===== src/rtl/alu_status_unit_if.sv =====
// rtl/alu_status_unit_if.sv - request and writeback signals between CPU control and the status ALU
interface alu_status_unit_if #(
    parameter int DW = 8
);
    logic          start;
    logic [3:0]    op;
    logic [DW-1:0] a;
    logic [DW-1:0] b;
    logic [7:0]    status_in;
    logic [2:0]    dest;
    logic          busy;
    logic          done;
    logic [DW-1:0] result;
    logic [7:0]    status_out;
    logic          accumulator_con;
    logic          x_con;
    logic          y_con;
    logic          stack_pointer_con;
    logic          status_con;

    modport master (
        output start, op, a, b, status_in, dest,
        input  busy, done, result, status_out,
               accumulator_con, x_con, y_con, stack_pointer_con, status_con
    );

    modport slave (
        input  start, op, a, b, status_in, dest,
        output busy, done, result, status_out,
               accumulator_con, x_con, y_con, stack_pointer_con, status_con
    );
endinterface


===== src/rtl/alu_status_unit.sv =====
// rtl/alu_status_unit.sv - multi-cycle 6502-style ALU with NV-BDIZC flags and register write strobes
module alu_status_unit #(
    parameter int DW        = 8,
    parameter bit SUPPORT_D = 1'b1
) (
    input  logic             clk,
    input  logic             rst,
    alu_status_unit_if.slave bus
);
    typedef enum logic [1:0] {IDLE, CALC, ADJ, DONE} state_t;

    localparam logic [3:0] OP_ADC  = 4'd0;
    localparam logic [3:0] OP_SBC  = 4'd1;
    localparam logic [3:0] OP_AND  = 4'd2;
    localparam logic [3:0] OP_ORA  = 4'd3;
    localparam logic [3:0] OP_EOR  = 4'd4;
    localparam logic [3:0] OP_ASL  = 4'd5;
    localparam logic [3:0] OP_LSR  = 4'd6;
    localparam logic [3:0] OP_ROL  = 4'd7;
    localparam logic [3:0] OP_ROR  = 4'd8;
    localparam logic [3:0] OP_INC  = 4'd9;
    localparam logic [3:0] OP_DEC  = 4'd10;
    localparam logic [3:0] OP_CMP  = 4'd11;
    localparam logic [3:0] OP_BIT  = 4'd12;
    localparam logic [3:0] OP_PASS = 4'd13;
    localparam logic [3:0] OP_NOP  = 4'd14;

    state_t        state_q, state_d;
    logic [3:0]    op_q, op_d;
    logic [DW-1:0] a_q, a_d, b_q, b_d;
    logic [7:0]    p_q, p_d;
    logic [2:0]    dest_q, dest_d;
    logic          done_q, done_d;
    logic [DW-1:0] result_q, result_d;
    logic [7:0]    status_q, status_d;
    logic [4:0]    stb_q, stb_d;

    logic          c_in, is_dec, writes_reg;
    logic [DW-1:0] b_eff, bin_r, flag_val;
    logic [DW:0]   sum9, diff9;
    logic          bin_n, bin_v, bin_z, bin_c;
    logic [5:0]    lo_add, lo_add_adj, hi_add, hi_add_adj;
    logic [4:0]    lo_sub, hi_sub;
    logic [3:0]    lo_sub_adj, hi_sub_adj;
    logic [7:0]    dec_r;
    logic          dec_c;

    assign c_in       = p_q[0];
    assign is_dec     = SUPPORT_D && p_q[3] && (op_q == OP_ADC || op_q == OP_SBC);
    assign writes_reg = (op_q <= OP_DEC) || (op_q == OP_PASS);

    always_ff @(posedge clk or posedge rst) begin
        if (rst) state_q <= IDLE;
        else     state_q <= state_d;
    end

    always_comb begin
        state_d = state_q;
        case (state_q)
            IDLE:    if (bus.start) state_d = CALC;
            CALC:    state_d = is_dec ? ADJ : DONE;
            ADJ:     state_d = DONE;
            default: state_d = IDLE;
        endcase
    end

    always_comb begin
        op_d   = op_q;
        a_d    = a_q;
        b_d    = b_q;
        p_d    = p_q;
        dest_d = dest_q;
        if (state_q == IDLE && bus.start) begin
            op_d   = bus.op;
            a_d    = bus.a;
            b_d    = bus.b;
            p_d    = bus.status_in;
            dest_d = bus.dest;
        end
    end

    // Binary datapath; CMP flags come from a-b while the result stays a.
    always_comb begin
        b_eff = (op_q == OP_SBC) ? ~b_q : b_q;
        sum9  = {1'b0, a_q} + {1'b0, b_eff} + {{DW{1'b0}}, c_in};
        diff9 = {1'b0, a_q} + {1'b0, ~b_q} + {{DW{1'b0}}, 1'b1};
        bin_r = a_q;
        bin_c = c_in;
        bin_v = p_q[6];
        case (op_q)
            OP_ADC, OP_SBC: begin
                bin_r = sum9[DW-1:0];
                bin_c = sum9[DW];
                bin_v = (a_q[DW-1] == b_eff[DW-1]) && (sum9[DW-1] != a_q[DW-1]);
            end
            OP_AND:  bin_r = a_q & b_q;
            OP_ORA:  bin_r = a_q | b_q;
            OP_EOR:  bin_r = a_q ^ b_q;
            OP_ASL:  begin bin_r = {a_q[DW-2:0], 1'b0}; bin_c = a_q[DW-1]; end
            OP_LSR:  begin bin_r = {1'b0, a_q[DW-1:1]}; bin_c = a_q[0];    end
            OP_ROL:  begin bin_r = {a_q[DW-2:0], c_in}; bin_c = a_q[DW-1]; end
            OP_ROR:  begin bin_r = {c_in, a_q[DW-1:1]}; bin_c = a_q[0];    end
            OP_INC:  bin_r = a_q + 1'b1;
            OP_DEC:  bin_r = a_q - 1'b1;
            OP_CMP:  bin_c = diff9[DW];
            OP_BIT:  bin_v = b_q[6];
            OP_PASS: bin_r = b_q;
            default: bin_r = a_q;
        endcase
        flag_val = (op_q == OP_CMP) ? diff9[DW-1:0] : bin_r;
        bin_n    = (op_q == OP_BIT) ? b_q[DW-1] : flag_val[DW-1];
        bin_z    = (op_q == OP_BIT) ? ((a_q & b_q) == '0) : (flag_val == '0);
    end

    // BCD adjust, digit by digit, carrying/borrowing between nibbles.
    always_comb begin
        lo_add     = {2'b00, a_q[3:0]} + {2'b00, b_q[3:0]} + {5'd0, c_in};
        lo_add_adj = (lo_add > 6'd9) ? lo_add + 6'd6 : lo_add;
        hi_add     = {2'b00, a_q[7:4]} + {2'b00, b_q[7:4]} + {5'd0, (lo_add_adj > 6'd15)};
        hi_add_adj = (hi_add > 6'd9) ? hi_add + 6'd6 : hi_add;
        lo_sub     = {1'b0, a_q[3:0]} - {1'b0, b_q[3:0]} - {4'd0, ~c_in};
        lo_sub_adj = lo_sub[4] ? lo_sub[3:0] - 4'd6 : lo_sub[3:0];
        hi_sub     = {1'b0, a_q[7:4]} - {1'b0, b_q[7:4]} - {4'd0, lo_sub[4]};
        hi_sub_adj = hi_sub[4] ? hi_sub[3:0] - 4'd6 : hi_sub[3:0];
        if (op_q == OP_SBC) begin
            dec_r = {hi_sub_adj, lo_sub_adj};
            dec_c = ~hi_sub[4];
        end else begin
            dec_r = {hi_add_adj[3:0], lo_add_adj[3:0]};
            dec_c = (hi_add_adj > 6'd15);
        end
    end

    always_comb begin
        done_d   = 1'b0;
        stb_d    = '0;
        result_d = result_q;
        status_d = status_q;
        if ((state_q == CALC && !is_dec) || state_q == ADJ) begin
            done_d = 1'b1;
            if (op_q >= OP_NOP) begin
                status_d = p_q;
            end else begin
                if (state_q == ADJ) begin
                    result_d = dec_r;
                    status_d = {dec_r[7], bin_v, p_q[5:2], (dec_r == 8'd0), dec_c};
                end else begin
                    result_d = bin_r;
                    status_d = {bin_n, bin_v, p_q[5:2], bin_z, bin_c};
                end
                stb_d[0] = 1'b1;
                if (writes_reg) begin
                    case (dest_q)
                        3'd1:    stb_d[4] = 1'b1;
                        3'd2:    stb_d[3] = 1'b1;
                        3'd3:    stb_d[2] = 1'b1;
                        3'd4:    stb_d[1] = 1'b1;
                        default: stb_d    = 5'b00001;
                    endcase
                end
            end
        end
    end

    always_ff @(posedge clk or posedge rst) begin
        if (rst) begin
            op_q     <= '0;
            a_q      <= '0;
            b_q      <= '0;
            p_q      <= '0;
            dest_q   <= '0;
            done_q   <= 1'b0;
            result_q <= '0;
            status_q <= '0;
            stb_q    <= '0;
        end else begin
            op_q     <= op_d;
            a_q      <= a_d;
            b_q      <= b_d;
            p_q      <= p_d;
            dest_q   <= dest_d;
            done_q   <= done_d;
            result_q <= result_d;
            status_q <= status_d;
            stb_q    <= stb_d;
        end
    end

    assign bus.busy              = (state_q != IDLE);
    assign bus.done              = done_q;
    assign bus.result            = result_q;
    assign bus.status_out        = status_q;
    assign bus.accumulator_con   = stb_q[4];
    assign bus.x_con             = stb_q[3];
    assign bus.y_con             = stb_q[2];
    assign bus.stack_pointer_con = stb_q[1];
    assign bus.status_con        = stb_q[0];
endmodule

===== src/flat_wrapper.sv =====
// flat-port wrapper written by rule: the top's interface ports become plain ports
module alu_status_unit_flat 
#(
    parameter int DW        = 8,
    parameter bit SUPPORT_D = 1'b1
)
  (clk, rst, bus_start, bus_op, bus_a, bus_b, bus_status_in, bus_dest, bus_busy, bus_done, bus_result, bus_status_out, bus_accumulator_con, bus_x_con, bus_y_con, bus_stack_pointer_con, bus_status_con);
  alu_status_unit_if #(.DW(DW)) bus_i ();
  input  logic clk;
  input  logic rst;
  input wire logic [$bits(bus_i.start)-1:0] bus_start;
  input wire logic [$bits(bus_i.op)-1:0] bus_op;
  input wire logic [$bits(bus_i.a)-1:0] bus_a;
  input wire logic [$bits(bus_i.b)-1:0] bus_b;
  input wire logic [$bits(bus_i.status_in)-1:0] bus_status_in;
  input wire logic [$bits(bus_i.dest)-1:0] bus_dest;
  output wire logic [$bits(bus_i.busy)-1:0] bus_busy;
  output wire logic [$bits(bus_i.done)-1:0] bus_done;
  output wire logic [$bits(bus_i.result)-1:0] bus_result;
  output wire logic [$bits(bus_i.status_out)-1:0] bus_status_out;
  output wire logic [$bits(bus_i.accumulator_con)-1:0] bus_accumulator_con;
  output wire logic [$bits(bus_i.x_con)-1:0] bus_x_con;
  output wire logic [$bits(bus_i.y_con)-1:0] bus_y_con;
  output wire logic [$bits(bus_i.stack_pointer_con)-1:0] bus_stack_pointer_con;
  output wire logic [$bits(bus_i.status_con)-1:0] bus_status_con;
  assign bus_i.start = bus_start;
  assign bus_i.op = bus_op;
  assign bus_i.a = bus_a;
  assign bus_i.b = bus_b;
  assign bus_i.status_in = bus_status_in;
  assign bus_i.dest = bus_dest;
  assign bus_busy = bus_i.busy;
  assign bus_done = bus_i.done;
  assign bus_result = bus_i.result;
  assign bus_status_out = bus_i.status_out;
  assign bus_accumulator_con = bus_i.accumulator_con;
  assign bus_x_con = bus_i.x_con;
  assign bus_y_con = bus_i.y_con;
  assign bus_stack_pointer_con = bus_i.stack_pointer_con;
  assign bus_status_con = bus_i.status_con;
  alu_status_unit #(.DW(DW), .SUPPORT_D(SUPPORT_D)) u_core (.clk(clk), .rst(rst), .bus(bus_i));
endmodule

===== config.mk =====
export PLATFORM = asap7
export DESIGN_NAME = alu_status_unit_flat
export DESIGN_NICKNAME = d
export VERILOG_FILES = /design/src/rtl/alu_status_unit_if.sv /design/src/rtl/alu_status_unit.sv /design/src/flat_wrapper.sv
export SDC_FILE = /design/constraint.sdc
export NUM_CORES = 1
export LEC_CHECK = 0
export BUFFER_PORTS_ARGS = -buffer_cell BUFx4_ASAP7_75t_R
export CAP_MARGIN = 20
export CORE_ASPECT_RATIO = 0.6
export CORE_MARGIN = 1
export CORE_UTILIZATION = 44
export CORNER = TC
export DETAILED_ROUTE_END_ITERATION = 10
export MAX_ROUTING_LAYER = M5
export SETUP_SLACK_MARGIN = 15.0
export SYNTH_ARGS = -nofsm -noshare
export SYNTH_HDL_FRONTEND = slang
export SYNTH_SLANG_ARGS = --single-unit

===== constraint.sdc =====
# times in ps, capacitances in fF
create_clock -name clk -period 815 [get_ports clk]
set_input_delay 163 -clock clk [delete_from_list [all_inputs] [get_ports clk]]
set_output_delay 163 -clock clk [all_outputs]
set_load 5 [all_outputs]

==> Word-level counts from Yosys, hierarchy flattened <==
Index checks and enable logic that the tools add are counted.
{ "totals": {"register_bits": 55, "output_inout_bits": 23, "wordCells": 108, "in_bits": 34} }
{ "op_classes": {"muxes": 27, "eq_ne": 22, "n_addsub": 18, "n_bitwise": 7, "reduce_logical": 18, "n_lt_le_gt_ge": 6} }
{ "op_table": {"columns": ["op", "n"], "rows": [
  ["$pmux W8 S11", 1],
  ["$mux W8", 6],
  ["$eq A4 B4 Y1 const B", 6],
  ["$gt A6 B4 Y1 const B", 4],
  ["$logic_not A8 Y1", 3],
  ["$add A8 B8 Y9", 2],
  ["$eq A4 B3 Y1 const B", 4],
  ["$mux W5", 3],
  ["$add A6 B1 Y6", 2],
  ["$add A6 B3 Y6 const B", 2],
  ["$mux W6", 2],
  ["$add A4 B4 Y5", 2],
  ["$sub A4 B4 Y5", 2],
  ["$sub A5 B1 Y5", 2],
  ["$add A9 B1 Y9", 1],
  ["$add A9 B1 Y9 const B", 1],
  ["$mux W1", 9],
  ["$add A8 B1 Y8 const B", 1],
  ["$and A8 B8 Y8", 1],
  ["$eq A4 B2 Y1 const B", 2],
  ["$mux W4", 2],
  ["$not A8 Y8", 1],
  ["$or A8 B8 Y8", 1],
  ["$sub A4 B3 Y4 const B", 2],
  ["26 further kinds", 36]
]} }

==> Depth between registers and ports, before layout <==
{ "depth": {"ltp_word": 12, "ltp_mapped": 19, "depth_no_buf": 16} }

==> Least setup slack after synthesis <==
Ideal clock, no wire load.
{ "synth_timing": {"path_type": "register to register", "start": "reg u_core.op_q[3]", "end": "reg u_core.status_q[1] (netlist: u_core.bus.status_out[1])", "arrival_time_ps": 608.8, "t_required_ps": 786.9, "path_buffers": 3, "stages_incl_launch_ff": 20, "setup_time_ps": 28.1, "period_less_slack_ps": 636.9, "setup_slack_ps": 178.1, "cell_sequence": "DFFASRHQNx1 -> BUFx4f -> AND2x2 -> AND3x1 -> BUFx3 -> BUFx2 -> XNOR2x2 -> FAx1 -> INVx1 -> FAx1 -> OA21x2 -> OA31x2 -> AND3x1 -> OA21x2 -> MAJx2 -> XNOR2x2 -> AO21x1 -> OR4x1 -> AO221x1 -> AOI221x1"} }
{ "synth_via": {"elab_chain_cells": 10, "elab_cells_between_ends": 32, "classes_between": "2 x add/sub; 1 x order compare; 13 x eq/ne; 7 x mux; 9 x reduce/logical"} }
{ "synth_rtl": {"columns": ["element", "line_no", "text"], "rows": [
  ["from (decl)", "alu_status_unit.sv:29", "logic [3:0] op_q, op_d;"],
  ["from (signal assigned)", "alu_status_unit.sv:177", "op_q <= op_d;"],
  ["$eq A4 B1 Y1", null, null],
  ["$mux W8", "alu_status_unit.sv:84", "b_eff = (op_q == OP_SBC) ? ~b_q : b_q;"],
  ["$add A8 B8 Y9", "alu_status_unit.sv:85", "sum9 = {1'b0, a_q} + {1'b0, b_eff} + {{DW{1'b0}}, c_in};"],
  ["$add A9 B1 Y9", "alu_status_unit.sv:85", null],
  ["$pmux W8 S11", "alu_status_unit.sv:90", "case (op_q)"],
  ["$mux W8", "alu_status_unit.sv:110", "flag_val = (op_q == OP_CMP) ? diff9[DW-1:0] : bin_r;"],
  ["$logic_not A8 Y1", "alu_status_unit.sv:112", "bin_z = (op_q == OP_BIT) ? ((a_q & b_q) == '0) : (flag_val == '0);"],
  ["$mux W1", "alu_status_unit.sv:112", null],
  ["$mux W8", "alu_status_unit.sv:144", "if (state_q == ADJ) begin"],
  ["$mux W8", "alu_status_unit.sv:141", "if (op_q >= OP_NOP) begin"],
  ["to (signal assigned)", "alu_status_unit.sv:184", "status_q <= status_d;"],
  ["to (decl)", "alu_status_unit.sv:35", "logic [7:0] status_q, status_d;"]
]} }
Several ways; a longest one is shown, not always the timed one.
A chain may end at the register's enable or synchronous reset.

==> Final worst setup path <==
Same ends and word-level chain as after synthesis.

==> impl_metrics.py <==
metrics = {
    "detailed_routing": {
        "dr.pass1.iters": 4,
        "drc_errors": 0,
        "num_vias": 6606,
        "drt-initial-drc-count": 156,
        "ant_nets": 0,
        "wl_m2_um": 860,
        "m3WireLength_um": 860,
        "wl_mm": 2.016,
        "wl_per_cell_um": 2.456,
        "viasPerCell": 8.046,
        "wl_m4_um": 260,
    },
    "timing": {
        "grt_setup_unrepaired": "no",
        "setup_viol": 0,
        "fin_worst_skew_ps": 5.690,
        "slew_headroom_pct": 30.17,
        "min_period_over_period_pct": 82.11,
        "tns_ps": 0,
        "finalHoldViolCount": 0,
        "fin_crit_ps": 669.2,
        "drv_slew": 0,
        "maxClockFrequency_ghz": 1.494,
        "worst-slew-pin-transition_ps": 223.4,
    },
    "worst_setup_path": {
        "worstPathArrival_ps": 713,
        "crit_type": "reg2reg",
        "r2r_cells": 16,
        "startpoint_type": "flop",
        "cp.required_ps": 858,
        "worst_path_largest_cell_delay_ps": 126,
        "r2r-end": "u_core.bus.status_out[1]",
        "worstPathCellList": "AND2x2 > AND3x1 > XNOR2x2 > FAx1 > INVx1 > FAx1 > OA21x2 > OA31x2 > AND3x1 > OA21x2 > MAJx2 > XNOR2x2 > AO21x1 > OR4x1 > AO221x1 > AOI221x1",
        "critPathTopFamily": "compound AO/OA/AOI/OAI gates",
        "worstReg2RegStart": "u_core.op_q[3]",
        "endpoint_kind": "flop",
        "cp_slowest_cell": "DFFASRHQNx1",
        "critPathBufInv": 1,
        "r2r_slack_ps": 146,
        "critPathMaxFanout": 19,
    },
    "outcome": {
        "status": "complete, no violations",
    },
    "clocking": {
        "cts_tree": "built",
        "root_buffer": "BUFx4",
        "cts.clk_slew.worst_paths_ps": 34,
        "htree_levels": 2,
        "numClockSinks": 55,
        "cts_made_buffers": 5,
        "cts_setup_buffers": 0,
        "clockBufferDepth": 2,
        "insertion_delay_ps": 63,
        "cts_resized": 0,
        "ctsHoldBuffers": 0,
    },
    "min_path": {
        "hp-class": "reg2reg",
        "hold_path_end": "u_core.bus.status_out[0]",
        "min_from": "u_core.bus.status_out[0]",
        "hold_depth": 1,
    },
    "global_routing": {
        "grt_max_degree": 56,
        "grt_first_pass_wirelength_mm": 3.111,
        "grt_pass1_vias": 5707,
        "grt_usage_pct": 12.78,
        "overflow": 0,
    },
    "floorplan": {
        "ios": 57,
        "die_area_um2": 249.4,
        "rows": 39,
        "start_util_pct": 44.64,
        "die_h_um": 12.64,
        "fp.dieW_um": 19.73,
        "core_um2": 185.9,
    },
    "synthesis": {
        "synthCells": 661,
        "netlist_area_um2": 83.00,
        "async_flop_share_pct": 100.0,
        "ys_ff_latch": 55,
        "synth-main-ff-cell": "DFFASRHQNx1",
        "ys_types": 44,
        "postSynthAreaPerCell_um2": 0.1256,
        "ys_seq_area_share_pct": 25.12,
        "yosysWarnings": 1,
    },
    "placed_design": {
        "gp_congestion": 0.7067,
        "place.port_buffers": 56,
        "place_hpwl_mm": 1.557,
    },
    "run": {
        "drv_cap": 0,
    },
    "layout": {
        "antennaDiodeCount": 0,
        "synthToLayoutAreaGrowth_pct": 10.31,
        "fin_nets": 791,
        "fill_cells": 983,
        "drive_gt1_share_pct": 39.30,
    },
}
[Yosys cell counts, drive strengths merged (3+ instances only)]
library cell | instances | share of area, %
AO32 | 4 | 0.56
AO22 | 4 | 0.63
AOI22 | 6 | 1.1
INV | 79 | 4.2
NOR2 | 13 | 1.4
AND2 | 16 | 1.7
AO21 | 36 | 3.8
OR3 | 32 | 3.4
OA222 | 5 | 1.1
OR2 | 12 | 1.3
OA31 | 3 | 0.79
AND3 | 22 | 2.3
OA211 | 24 | 3.4
BUF | 49 | 4.7
OA21 | 64 | 7.9
AOI21 | 7 | 0.98
NAND2 | 71 | 7.6
OAI21 | 12 | 1.7
OR4 | 11 | 1.4
OR5 | 4 | 0.56
XNOR2 | 41 | 7.9
AND4 | 9 | 1.1
MAJ | 19 | 3.0
FA | 15 | 3.7
DFFASRHQN | 55 | 25
XOR2 | 10 | 1.9
OA22 | 8 | 1.4
AND5 | 6 | 0.84
AO221 | 11 | 1.9
[layout by cell type, fill, tap and decap left out, types with 6 or more instances in the layout]
| cell | synthesis | routed |
|---|---|---|
| BUFx4 | 0 | 61 |
| AOI22x1 | 6 | 6 |
| AOI21x1 | 7 | 7 |
| XNOR2x2 | 40 | 40 |
| AO21x1 | 36 | 36 |
| INVx1 | 75 | 74 |
| OR4x1 | 11 | 11 |
| AND4x1 | 9 | 9 |
| OAI21x1 | 12 | 12 |
| TIEHIx1 | 1 | 55 |
| MAJx2 | 19 | 19 |
| OR3x1 | 31 | 31 |
| AND2x2 | 16 | 16 |
| AND3x1 | 22 | 22 |
| OR2x2 | 12 | 12 |
| XOR2x2 | 10 | 10 |
| AND5x1 | 6 | 6 |
| AO221x1 | 11 | 11 |
| FAx1 | 15 | 15 |
| DFFASRHQNx1 | 55 | 55 |
| BUFx3 | 11 | 13 |
| OA211x2 | 24 | 24 |
| OA22x2 | 8 | 8 |
| OA21x2 | 64 | 64 |
| NOR2x1 | 13 | 13 |
| NAND2x1 | 70 | 70 |
[worst max-delay path by stage]
stage	cells past startpoint	slack, ps	startpoint	to
6_report	16	146	u_core.op_q[3]	u_core.bus.status_out[1]
5_1_grt	16	127	u_core.op_q[3]	u_core.bus.status_out[1]
4_1_cts	16	153	u_core.op_q[3]	u_core.bus.status_out[1]
3_5_place_dp	16	156	u_core.op_q[3]	u_core.bus.status_out[1]
3_3_place_gp	16	170	u_core.op_q[3]	u_core.bus.status_out[1]
2_1_floorplan	19	178	u_core.op_q[3]	u_core.bus.status_out[1]
[flip-flops by register name, indices dropped and copies added (netlist names)]
name and cells:
u_core.a_q 8, u_core.b_q 8, u_core.bus.result 8, u_core.bus.status_out 8, u_core.p_q 8, u_core.stb_q 5
u_core.op_q 4, u_core.dest_q 3, u_core.state_q 2, u_core.bus.done 1
[per-layer routing]
metal  share of wire (%)  vias to the layer above  track usage, %
M2                    43                     3654           27.04
M1                     -                     2378               -
M4                    13                       58           2.918
M7                     0                        -               -
M5                   1.7                        0           1.352
M3                    43                      516           16.89
M6                     0                        0               -
[metrics by stage]
| step | setup WS [ps] | hold WS [ps] | cell area (um2) | instances | util (%) |
|---|---|---|---|---|---|
| final | 145.8 | 56.12 | 91.56 | 821 | 49.24 |
| after global routing | 127.2 | 59.61 | 91.56 | 821 | 49.24 |
| after CTS | 152.9 | 56.87 | 91.56 | 821 | 49.24 |
| after detailed placement | 156.4 | 57.30 | 90.57 | 813 | 48.71 |
| after global placement | 169.5 | 58.32 | 90.57 | 813 | 48.71 |
| after floorplan | 178.1 | 55.22 | 85.37 | 715 | - |
[area by class of cell]
type                            instances  area (um2)  share of cell area (%)
Sequential cell                        55       20.85                   22.77
Tie cell                               55       2.406                   2.627
Clock buffer                            5      0.5103                  0.5573
Multi-Input combinational cell        477       54.66                   59.70
Tap cell                               78       2.274                   2.484
Clock inverter                          3      0.4811                  0.5255
Inverter                               79       3.528                   3.854
Timing Repair Buffer                   69       6.853                   7.484
[cell families after synthesis]
logic type	after synthesis	share of synthesized area (%)
and+or+nand+nor	198	21.83
AOI/OAI and AO/OA	194	27.45
buffers and inverters	128	8.976
DFF	55	25.12
xor gates and xnor gates	51	9.872
adders and majority gates	34	6.692
other	1	0.05270
Power is left out: the tool's default activity adds up to more than one toggle a clock period on the data nets, which glitch-free logic cannot reach.
